## src/rtl/spm_pkg.sv

```systemverilog
// Shared types and helpers for the serial carry-save multiplier.
package spm_pkg;

  typedef enum logic [1:0] {IDLE, RUN, FIX, HOLD} spm_state_t;

  // RUN lasts 2*width cycles; one spare bit keeps the terminal count well inside range.
  function automatic int spm_cnt_w(input int width);
    return $clog2(2 * width) + 1;
  endfunction

  // Magnitude of a width-bit operand; -2^(width-1) maps to 2^(width-1), which still fits unsigned.
  function automatic logic [63:0] spm_abs(input logic [63:0] value, input int width,
                                          input logic signed_mode);
    logic [63:0] mask;
    mask = (width >= 64) ? '1 : ((64'd1 << width) - 64'd1);
    if (signed_mode && value[width-1])
      return (~value + 64'd1) & mask;
    return value & mask;
  endfunction

endpackage

```

## src/rtl/spm_csa_cell.sv

```systemverilog
// One bit of the carry-save chain: full-adds the partial product, upstream sum and own carry.
// Sum and carry are registered; clr empties the cell before a new operation.
module spm_csa_cell (
  input  logic clk,
  input  logic rst_n,
  input  logic clr,
  input  logic en,
  input  logic a_bit,
  input  logic b_ser,
  input  logic sum_in,
  output logic sum_q
);

  logic r_sum;
  logic r_carry;
  logic w_pp;
  logic w_sum_d;
  logic w_carry_d;

  assign w_pp      = a_bit & b_ser;
  assign w_sum_d   = w_pp ^ sum_in ^ r_carry;
  assign w_carry_d = (w_pp & sum_in) | (w_pp & r_carry) | (sum_in & r_carry);

  always_ff @(posedge clk or negedge rst_n) begin
    if (!rst_n) begin
      r_sum   <= 1'b0;
      r_carry <= 1'b0;
    end else if (clr) begin
      r_sum   <= 1'b0;
      r_carry <= 1'b0;
    end else if (en) begin
      r_sum   <= w_sum_d;
      r_carry <= w_carry_d;
    end
  end

  assign sum_q = r_sum;

endmodule

```

## src/rtl/spm_serial_mult.sv

```systemverilog
// Serial-parallel WIDTH x WIDTH multiplier (unsigned or two's complement), B fed LSB first.
// Result after 2*WIDTH RUN cycles plus one sign-fix cycle; held in HOLD until out_ready.
module spm_serial_mult
  import spm_pkg::*;
#(
  parameter int WIDTH = 8
) (
  input  logic               clk,
  input  logic               rst,
  input  logic               start,
  input  logic               signed_mode,
  input  logic [WIDTH-1:0]   a,
  input  logic [WIDTH-1:0]   b,
  output logic               in_ready,
  output logic [2*WIDTH-1:0] p,
  output logic               out_valid,
  input  logic               out_ready
);

  localparam int PW = 2 * WIDTH;
  localparam int CNT_W = spm_cnt_w(WIDTH);
  localparam logic [CNT_W-1:0] LAST = CNT_W'(PW - 1);

  spm_state_t r_state;
  spm_state_t w_state_nxt;

  logic [WIDTH-1:0] r_a_mag;
  logic [WIDTH-1:0] r_b_sh;
  logic             r_neg;
  logic [CNT_W-1:0] r_cnt;
  logic [PW-2:0]    r_prod;
  logic [PW-1:0]    r_p;

  logic             w_accept;
  logic             w_run;
  logic [WIDTH-1:0] w_a_mag;
  logic [WIDTH-1:0] w_b_mag;
  logic [WIDTH-1:0] w_sum_q;
  logic [WIDTH-1:0] w_sum_in;
  logic [PW-1:0]    w_full;
  logic [PW-1:0]    w_fixed;

  assign w_accept = (r_state == IDLE) & start;
  assign w_run    = (r_state == RUN);
  assign w_a_mag  = WIDTH'(spm_abs(64'(a), WIDTH, signed_mode));
  assign w_b_mag  = WIDTH'(spm_abs(64'(b), WIDTH, signed_mode));

  for (genvar i = 0; i < WIDTH; i++) begin : g_cell
    if (i == WIDTH - 1) begin : g_top
      assign w_sum_in[i] = 1'b0;
    end else begin : g_mid
      assign w_sum_in[i] = w_sum_q[i+1];
    end
    spm_csa_cell u_cell (
      .clk    (clk),
      .rst_n  (rst),
      .clr    (w_accept),
      .en     (w_run),
      .a_bit  (r_a_mag[i]),
      .b_ser  (r_b_sh[0]),
      .sum_in (w_sum_in[i]),
      .sum_q  (w_sum_q[i])
    );
  end

  // Cell 0's registered sum lags one cycle, so the last product bit joins in FIX.
  assign w_full  = {w_sum_q[0], r_prod};
  assign w_fixed = r_neg ? (~w_full + PW'(1)) : w_full;

  always_ff @(posedge clk or negedge rst) begin
    if (!rst) begin
      r_state <= IDLE;
    end else begin
      r_state <= w_state_nxt;
    end
  end

  always_comb begin
    w_state_nxt = r_state;
    case (r_state)
      IDLE:    if (start) w_state_nxt = RUN;
      RUN:     if (r_cnt == LAST) w_state_nxt = FIX;
      FIX:     w_state_nxt = HOLD;
      HOLD:    if (out_ready) w_state_nxt = IDLE;
      default: w_state_nxt = IDLE;
    endcase
  end

  always_ff @(posedge clk or negedge rst) begin
    if (!rst) begin
      r_a_mag <= '0;
      r_b_sh  <= '0;
      r_neg   <= 1'b0;
      r_cnt   <= '0;
      r_prod  <= '0;
      r_p     <= '0;
    end else begin
      if (w_accept) begin
        r_a_mag <= w_a_mag;
        r_b_sh  <= w_b_mag;
        r_neg   <= signed_mode & (a[WIDTH-1] ^ b[WIDTH-1]);
        r_cnt   <= '0;
      end else if (w_run) begin
        r_b_sh <= r_b_sh >> 1;
        r_cnt  <= r_cnt + CNT_W'(1);
        if (r_cnt != '0) r_prod <= {w_sum_q[0], r_prod[PW-2:1]};
      end
      if (r_state == FIX) r_p <= w_fixed;
    end
  end

  assign in_ready  = (r_state == IDLE);
  assign out_valid = (r_state == HOLD);
  assign p         = r_p;

endmodule

```

## config.mk

```make
export PLATFORM = asap7
export DESIGN_NAME = spm_serial_mult
export DESIGN_NICKNAME = d
export VERILOG_FILES = /design/src/rtl/spm_pkg.sv /design/src/rtl/spm_csa_cell.sv /design/src/rtl/spm_serial_mult.sv
export SDC_FILE = /design/constraint.sdc
export NUM_CORES = 1
export LEC_CHECK = 0
export BUFFER_PORTS_ARGS = -buffer_cell BUFx2_ASAP7_75t_R
export CAP_MARGIN = 5
export CORE_MARGIN = 1
export CORE_UTILIZATION = 30
export CORNER = BC
export DETAILED_ROUTE_END_ITERATION = 8
export SYNTH_ARGS = -nofsm -noshare
export SYNTH_HDL_FRONTEND = slang
export SYNTH_SLANG_ARGS = --single-unit
```

## constraint.sdc

```tcl
# times in ps, capacitances in fF
create_clock -name clk -period 220 [get_ports clk]
set_input_delay 11 -clock clk [delete_from_list [all_inputs] [get_ports clk]]
set_output_delay 11 -clock clk [all_outputs]
set_load 1 [all_outputs]
```

==> results.cfg, run 1 <==
[placement]
io_buffers = 38
gp_routability_congestion = 0.545
placedCellCount = 599
post-dp-hpwl_um = 757
pre_cts_ws_ps = 35.2
placed_area_um2 = 68.4

[logic_synthesis]
yosysSeqAreaShare_pct = 44.6
synth_xor_area_share_pct = 9.04
synth_fa_ha_area_share_pct = 1.31
synth.distinct_cells = 35
synth_comb_area_leader = compound AO/OA/AOI/OAI gates
yosys.area_share.simple_pct = 17.7
synthCells = 399
syn-cell-area_um2 = 60.3
ys_seq_elements = 71
syn_area_per_cell_um2 = 0.151
synth-compound-area-share_pct = 21.1
yosysWarnings = 1

[clock_network]
worstSkewPairLatency_ps = 47
postCtsResizedCells = 0
cts_buffers = 9
cts_tree = built
ctsHoldBuffers = 28
post-cts-setup-buffer-count = 0
htree_levels = 3
clk_pin_slew_worst_paths_ps = 17
ctsLongestPathBuffers = 2
cts_sinks = 71
clockRootBuffer = BUFx4

[routing]
vias = 4025
wirelength_um = 1070
ant_nets = 0
post-route-drc-count = 0
wl_per_cell_um = 1.66
drt_iter0_drc = 173
vias_per_cell = 6.26
first_pass_iters = 4

[critical_path]
arrival_ps = 221
ff2ff_setup_slack_ps = 32
path_max_fanout = 8
end_kind = flip-flop
critical_path_class = reg2reg
r2r_start = r_prod[1]
rr_endpoint = p[13]
crit_required_ps = 253
critPathLaunchType = flip-flop
critPathCapture = p[13]
worstRegToRegCells = 4
startpoint = r_prod[1]

[power]
vdd_drop_max_uv = 9370
clockPowerShare_pct = 14.4
switching_share_pct = 38.4
power.density_nw_per_um2 = 37400
total_power_mw = 2.71
pwr-share-seq_pct = 35.1
comb_power_share_pct = 50.5
p_sw_mw = 1.04
p_leak_nw = 37.2
p_int_mw = 1.67

[grt]
grt_pass1_wl_um = 1780
grt_pass1_vias = 3794
grt_usage_pct = 5.15
overflow = 0
grt_start_max_net_pins = 31

[sta]
fmaxAchievable_ghz = 5.32
fin_skew_ps = 3.23
period_minus_slack_ps = 188
setup_viol = 0
tightest_slew_ps = 119
slew_headroom_pct = 62.8
slew_viol_final = 0
setup_ws_ps = 32.2
period_share_pct = 85.4
hold_viol_final = 0
rsz0062_at_grt = false
whs_ps = 2.66
fin_setup_tns_ps = 0

[floorplanning]
core_um2 = 199
die-height_um = 16.2
core.rowCount = 52
ios = 39
die_x_um = 16.2
initial_core_util_pct = 30.4
die-area_um2 = 262

[cells_and_area]
syn_to_final_growth_pct = 20.1
antennaDiodeCount = 0
fin_cells = 643
fin_util_pct = 36.5
drive_gt1_share_pct = 37.1
final_cell_mix = DFFASRHQNx1 (71), TIEHIx1 (71), BUFx2 (68)
nNetsFinal = 555
stdcell_area_um2 = 72.4

[hold_path]
hp-class = in2async

[outcome]
status = finished, final reports clean

[run]
max-cap-violations = 0
## power by group through the flow
| stage | Clock, mW | Sequential (mW) | Combinational [mW] |
|---|---|---|---|
| after floorplan | 0 | 0.889 | 1.27 |
| after global placement | 0 | 0.965 | 1.35 |
| after detailed placement | 0 | 0.968 | 1.37 |
| after CTS | 0.397 | 0.955 | 1.38 |
| after global routing | 0.412 | 0.971 | 1.44 |
| final | 0.391 | 0.953 | 1.37 |
## how the worst min path moves through the flow
stage	start	endpoint	slack (ps)	cells after the start
finish	rst	r_a_mag[3]	3	4
global route	a[0]	r_a_mag[0]	0.8	4
CTS	start	r_neg	1	4
detailed placement	a[0]	r_a_mag[0]	31	2
global placement	a[0]	r_a_mag[0]	30	2
floorplan	rst	g_cell[0].u_cell.r_carry	-6	0
## synthesized netlist by cell type (all sizes together)
library cell | instances | area share [%]
OAI22 | 8 | 1.9
XOR2 | 18 | 4.8
OR5 | 2 | 0.39
OA21 | 9 | 1.5
INV | 32 | 2.3
AO21 | 35 | 5.1
DFFASRHQN | 71 | 45
AND2 | 28 | 4.1
NAND2 | 14 | 2.0
BUF | 29 | 3.8
OR3 | 21 | 3.1
AOI211 | 3 | 0.87
AOI21 | 19 | 3.7
XNOR2 | 16 | 4.3
AND3 | 20 | 2.9
AND4 | 10 | 1.7
AO32 | 3 | 0.58
TIEHI | 1 | 0.073
OA31 | 1 | 0.36
OR2 | 9 | 1.3
OA211 | 7 | 1.4
MAJ | 6 | 1.3
NOR2 | 6 | 0.87
OAI21 | 19 | 3.7
AO31 | 4 | 1.5
AO221 | 2 | 0.48
OR4 | 4 | 0.68
AND5 | 2 | 0.68
## sequential cells by signal, summed over array words and instances, names as in the netlist
| register | flops |
|---|---|
| r_neg | 1 |
| r_prod | 15 |
| r_state | 2 |
| p | 16 |
| r_cnt | 5 |
| g_cell.u_cell.sum_q | 8 |
| g_cell.u_cell.r_carry | 8 |
| r_a_mag | 8 |
| r_b_sh | 8 |
## routing by layer
layer	global-route usage [%]	up-vias	routed length, um	part of all wire (%)
M1	-	1567	-	-
M2	11.7	2285	444	42
M3	9.91	149	521	49
M4	2.66	24	86	8.1
M5	0.993	0	14	1.3
M6	0	0	0	0
M7	0	-	0	0
## kinds of logic after synthesis
family / count (synthesis)
AND/OR/NAND/NOR: 116
other: 1
buffers and inverters: 61
XOR/XNOR: 34
flip-flops: 71
adder cells (fa/ha/maj): 6
AO/OA/AOI/OAI: 110
## critical path, cell delays in order (launching register included)
cell and delay [ps]:
DFFASRHQNx1 63, AND5x2 42, AND5x1 35, OR4x1 15, OA211x2 19
## cell type report
class / instances / area [um^2]
clock inverters: 1 / 0.0729
inverters: 32 / 1.41
fillers: 930 / 126
well taps: 104 / 3.03
multi-input cells: 266 / 29.6
repair buffers: 83 / 6.36
flip-flops and latches: 71 / 26.9
clock buffers: 15 / 1.94
tie cells: 71 / 3.11
(Power assumes the default switching activity.)
==> run 2: changes to the inputs <==
Settings changed: RECOVER_POWER from default to 100.
==> results.cfg, run 2 (synthesis results as in run 1) <==
[cells_and_area]
antennaDiodeCount = 0
nNetsFinal = 555
multi_input_area_um2 = 29.6
layout_commonest_cell = BUFx2
final_cell_mix = BUFx2 (76), DFFASRHQNx1 (71), TIEHIx1 (71)
largest_reg_flops = 16
drive_gt1_share_pct = 36.9
fillerInstances = 934
regArea_um2 = 26.9
syn_to_final_growth_pct = 19.8

[hold_path]
hold_depth = 4
min_from = start
hp-class = in2reg
min_to = r_neg

[power]
total_power_mw = 2.70
vdd_drop_max_uv = 9540
power.density_nw_per_um2 = 37400
comb_power_share_pct = 50.3
p_leak_nw = 36.8
p_sw_mw = 1.04
pwr-share-seq_pct = 35.2
switching_share_pct = 38.5
p_int_mw = 1.66
clockPowerShare_pct = 14.4

[clock_network]
cts_tree = built
post-cts-setup-buffer-count = 0
worstSkewPairLatency_ps = 47
clockRootBuffer = BUFx4
cts_buffers = 9
htree_levels = 3
cts_sinks = 71
clk_pin_slew_worst_paths_ps = 17
ctsLongestPathBuffers = 2

[critical_path]
arrival_ps = 231
path_max_fanout = 14
ff2ff_setup_slack_ps = 22
critPathLaunchType = flip-flop
end_kind = flip-flop
critical_path_class = reg2reg
rr_endpoint = p[10]
crit_required_ps = 254
worstRegToRegCells = 5
r2r_start = r_state[1]

[outcome]
status = finished, final reports clean

[placement]
post-dp-hpwl_um = 757
io_buffers = 38
gp_routability_congestion = 0.545

[sta]
hold_viol_final = 0
fmaxAchievable_ghz = 5.06
slew_viol_final = 0
tightest_slew_ps = 119
period_share_pct = 89.8
fin_setup_tns_ps = 0
fin_skew_ps = 3.29
period_minus_slack_ps = 198
rsz0062_at_grt = false
whs_ps = 2.83
slew_headroom_pct = 62.7
setup_viol = 0

[grt]
overflow = 0
grt_pass1_wl_um = 1780
grt_pass1_vias = 3794
grt_usage_pct = 5.15
grt_start_max_net_pins = 31

[floorplanning]
die-area_um2 = 262
initial_core_util_pct = 30.4
core_um2 = 199
die_x_um = 16.2
core.rowCount = 52
die-height_um = 16.2
ios = 39

[routing]
drt_iter0_drc = 172
wirelength_um = 1070
post-route-drc-count = 0
wl_per_cell_um = 1.66
ant_nets = 0
vias = 4048
vias_per_cell = 6.30
first_pass_iters = 4

[run]
max-cap-violations = 0
## run 2: cell count changes in the layout (fill, tap and decap cells not counted)
cell,delta
BUFx3,-7
INVx2,-1
INVx1,+1
BUFx6f,-1
BUFx2,+8
## run 2: how the worst max path moves through the flow
| stage | from | to | slack, ps |
|---|---|---|---|
| 6_report | r_state[1] | p[10] | 22 |
| 4_1_cts | r_prod[1] | p[13] | 33 |
| 3_3_place_gp | r_prod[1] | p[13] | 37 |
| 2_1_floorplan | r_cnt[1] | r_prod[12] | 44 |
| 3_5_place_dp | r_prod[1] | p[13] | 35 |
| 5_1_grt | r_state[0] | g_cell[0].u_cell.sum_q | 15 |
## run 2: power by group through the flow
stage / registers (mW) / clock network (mW) / logic [mW]
global placement: 0.965 / 0 / 1.35
CTS: 0.955 / 0.397 / 1.38
finish: 0.952 / 0.390 / 1.36
global route: 0.970 / 0.412 / 1.43
detailed placement: 0.968 / 0 / 1.37
floorplan: 0.889 / 0 / 1.27
## run 2: worst max-delay path, cell delays in order (launching register included)
cell and delay, ps:
DFFASRHQNx1 55, INVx1 36, NAND2x1 24, BUFx3 26, AND2x2 20, AO31x2 17
## run 2: metal layers
| layer | GRT usage, % | routed length (um) |
|---|---|---|
| M7 | 0 | 0 |
| M6 | 0 | 0 |
| M5 | 0.993 | 14 |
| M2 | 11.7 | 448 |
| M3 | 9.91 | 519 |
| M4 | 2.66 | 83 |
## run 2: final cells by class
type                            instances  area share, %
Sequential cell                        71           37.2
Clock buffer                           15           2.68
Multi-Input combinational cell        266           41.0
Inverter                               32           1.94
Tap cell                              104           4.20
Tie cell                               71           4.30
Clock inverter                          1          0.101
Timing Repair Buffer                   83           8.56
## run 2: timing repair
item                                   4_1_cts  5_1_grt
endpoints found under the hold margin       50        0
resized for setup                            0        0
hold buffers                                28        0
## run 2: per-stage QoR
| stage | cell area, um^2 | setup slack (ps) | util [%] | cells |
|---|---|---|---|---|
| final | 72.3 | 22.4 | 36.4 | 643 |
| after global routing | 72.3 | 15.0 | 36.4 | 643 |
| after CTS | 72.4 | 32.8 | 36.5 | 643 |
| after detailed placement | 68.4 | 35.2 | 34.4 | 599 |
| after global placement | 68.4 | 36.5 | 34.4 | 599 |
| after floorplan | 63.4 | 44.1 | - | 469 |
==> run 3: changes to the inputs <==
Settings changed: PLACE_DENSITY_LB_ADDON from default to 0.25.
==> results.cfg, run 3 (synthesis results as in run 1) <==
[hold_path]
hp-class = in2reg

[critical_path]
end_kind = flip-flop
max_stage_delay_ps = 57
crit_required_ps = 254
ff2ff_setup_slack_ps = 18
critical_path_class = reg2reg
path_max_fanout = 21
crit_family = buffers and inverters
crit_top_cell = BUFx2
critPathLaunchType = flip-flop
critical_path_buf_inv_count = 3
arrival_ps = 236
path_cells = BUFx3 -> AND3x1 -> BUFx2 -> NAND2x1 -> AO21x1 -> BUFx2 -> OAI21x1
slowest_stage = DFFASRHQNx1

[sta]
rsz0062_at_grt = false
hold_viol_final = 0
setup_viol = 0
slew_viol_final = 0
period_minus_slack_ps = 202
tightest_slew_ps = 108
period_share_pct = 91.9
whs_ps = 2.94
fin_setup_tns_ps = 0
setup_ws_ps = 17.7
slew_headroom_pct = 66.4
fmaxAchievable_ghz = 4.94
fin_skew_ps = 2.79

[cells_and_area]
syn_to_final_growth_pct = 20.2
fin_cells = 647
largest_reg_flops = 16
drive_gt1_share_pct = 37.4
nNetsFinal = 559
final_cell_mix = BUFx2 (76), DFFASRHQNx1 (71), TIEHIx1 (71)
layout_commonest_cell = BUFx2
fillerInstances = 951
antennaDiodeCount = 0

[power]
p_leak_nw = 37.1
vdd_drop_max_uv = 8520
power.density_nw_per_um2 = 37800

[placement]
pre_cts_ws_ps = 34.4
io_buffers = 38
placedCellCount = 602
post-dp-hpwl_um = 791
gp_routability_congestion = 0.537

[run]
max-cap-violations = 0

[floorplanning]
die-height_um = 16.2
ios = 39
die_x_um = 16.2
initial_core_util_pct = 30.4
core_um2 = 199
core.rowCount = 52
die-area_um2 = 262

[routing]
post-route-drc-count = 0
ant_nets = 0
vias = 4057
vias_per_cell = 6.27
wl_per_cell_um = 1.73
wirelength_um = 1120
first_pass_iters = 3
drt_iter0_drc = 56

[clock_network]
ctsLongestPathBuffers = 2
clk_pin_slew_worst_paths_ps = 18
worstSkewPairLatency_ps = 48
post-cts-setup-buffer-count = 0
cts_buffers = 9
cts_tree = built
cts_sinks = 71
htree_levels = 3
clockRootBuffer = BUFx4

[outcome]
status = finished, final reports clean

[grt]
grt_start_max_net_pins = 33
grt_pass1_vias = 3951
grt_usage_pct = 5.43
grt_pass1_wl_um = 1860
overflow = 0
run 3: cell types whose count changed in the layout (fill, tap and decap cells not counted):
cell,delta
AND5x1,+1
AND5x2,-1
BUFx3,+1
BUFx6f,+1
INVx1,-1
INVx2,+1
INVx4,+2
run 3: layer usage:
| metal | vias to the layer above | track usage, % | wire, um |
|---|---|---|---|
| M1 | 1575 | - | - |
| M2 | 2333 | 11.4 | 450 |
| M3 | 138 | 11.7 | 592 |
| M4 | 11 | 2.30 | 66 |
| M5 | 0 | 0.931 | 11 |
| M6 | 0 | 0 | 0 |
| M7 | - | 0 | 0 |
run 3: where the power goes:
part,leakage [nW],switching [mW],internal [mW]
Clock,1.70,0.184,0.217
Combinational,27.4,0.680,0.719
Sequential,7.99,0.203,0.735
Total,37.1,1.07,1.67
run 3: worst paths after layout:
check	from	to	depth (start not counted)
worst max register to register	r_state[0]	r_a_mag[7]	7
worst max-delay path	r_state[0]	r_a_mag[7]	7
max in group asynchronous	rst	r_a_mag[5]	5
min in group asynchronous	rst	r_prod[7]	5
worst min register to register	r_a_mag[7]	r_a_mag[7]	1
worst min-delay path	out_ready	r_state[0]	5
run 3: what timing repair did:
action,4_1_cts,5_1_grt
resized for setup,0,0
hold endpoints to repair,53,0
setup endpoints to repair,0,0
hold buffers,29,0
run 3: final cells by class:
| class | instances | area [um^2] | share of cell area (%) |
|---|---|---|---|
| Multi-Input combinational cell | 266 | 29.4 | 40.6 |
| Sequential cell | 71 | 26.9 | 37.1 |
| Timing Repair Buffer | 87 | 6.56 | 9.05 |
| Tie cell | 71 | 3.11 | 4.28 |
| Tap cell | 104 | 3.03 | 4.18 |
| Clock buffer | 13 | 1.79 | 2.47 |
| Inverter | 32 | 1.41 | 1.95 |
| Clock inverter | 3 | 0.248 | 0.342 |
run 3: per-stage QoR:
| step | power, mW | area, um^2 | utilization, % |
|---|---|---|---|
| 2_1_floorplan | 2.16 | 63.4 | - |
| 3_3_place_gp | 2.35 | 68.7 | 34.6 |
| 3_5_place_dp | 2.36 | 68.7 | 34.6 |
| 4_1_cts | 2.77 | 72.9 | 36.7 |
| 5_1_grt | 2.85 | 72.5 | 36.5 |
| 6_report | 2.74 | 72.5 | 36.5 |
run 3: worst register-to-register path, stage by stage (launching register included):
cell and delay [ps]:
DFFASRHQNx1 57, BUFx3 23, AND3x1 21, BUFx2 38, NAND2x1 15, AO21x1 17
BUFx2 14, OAI21x1 5
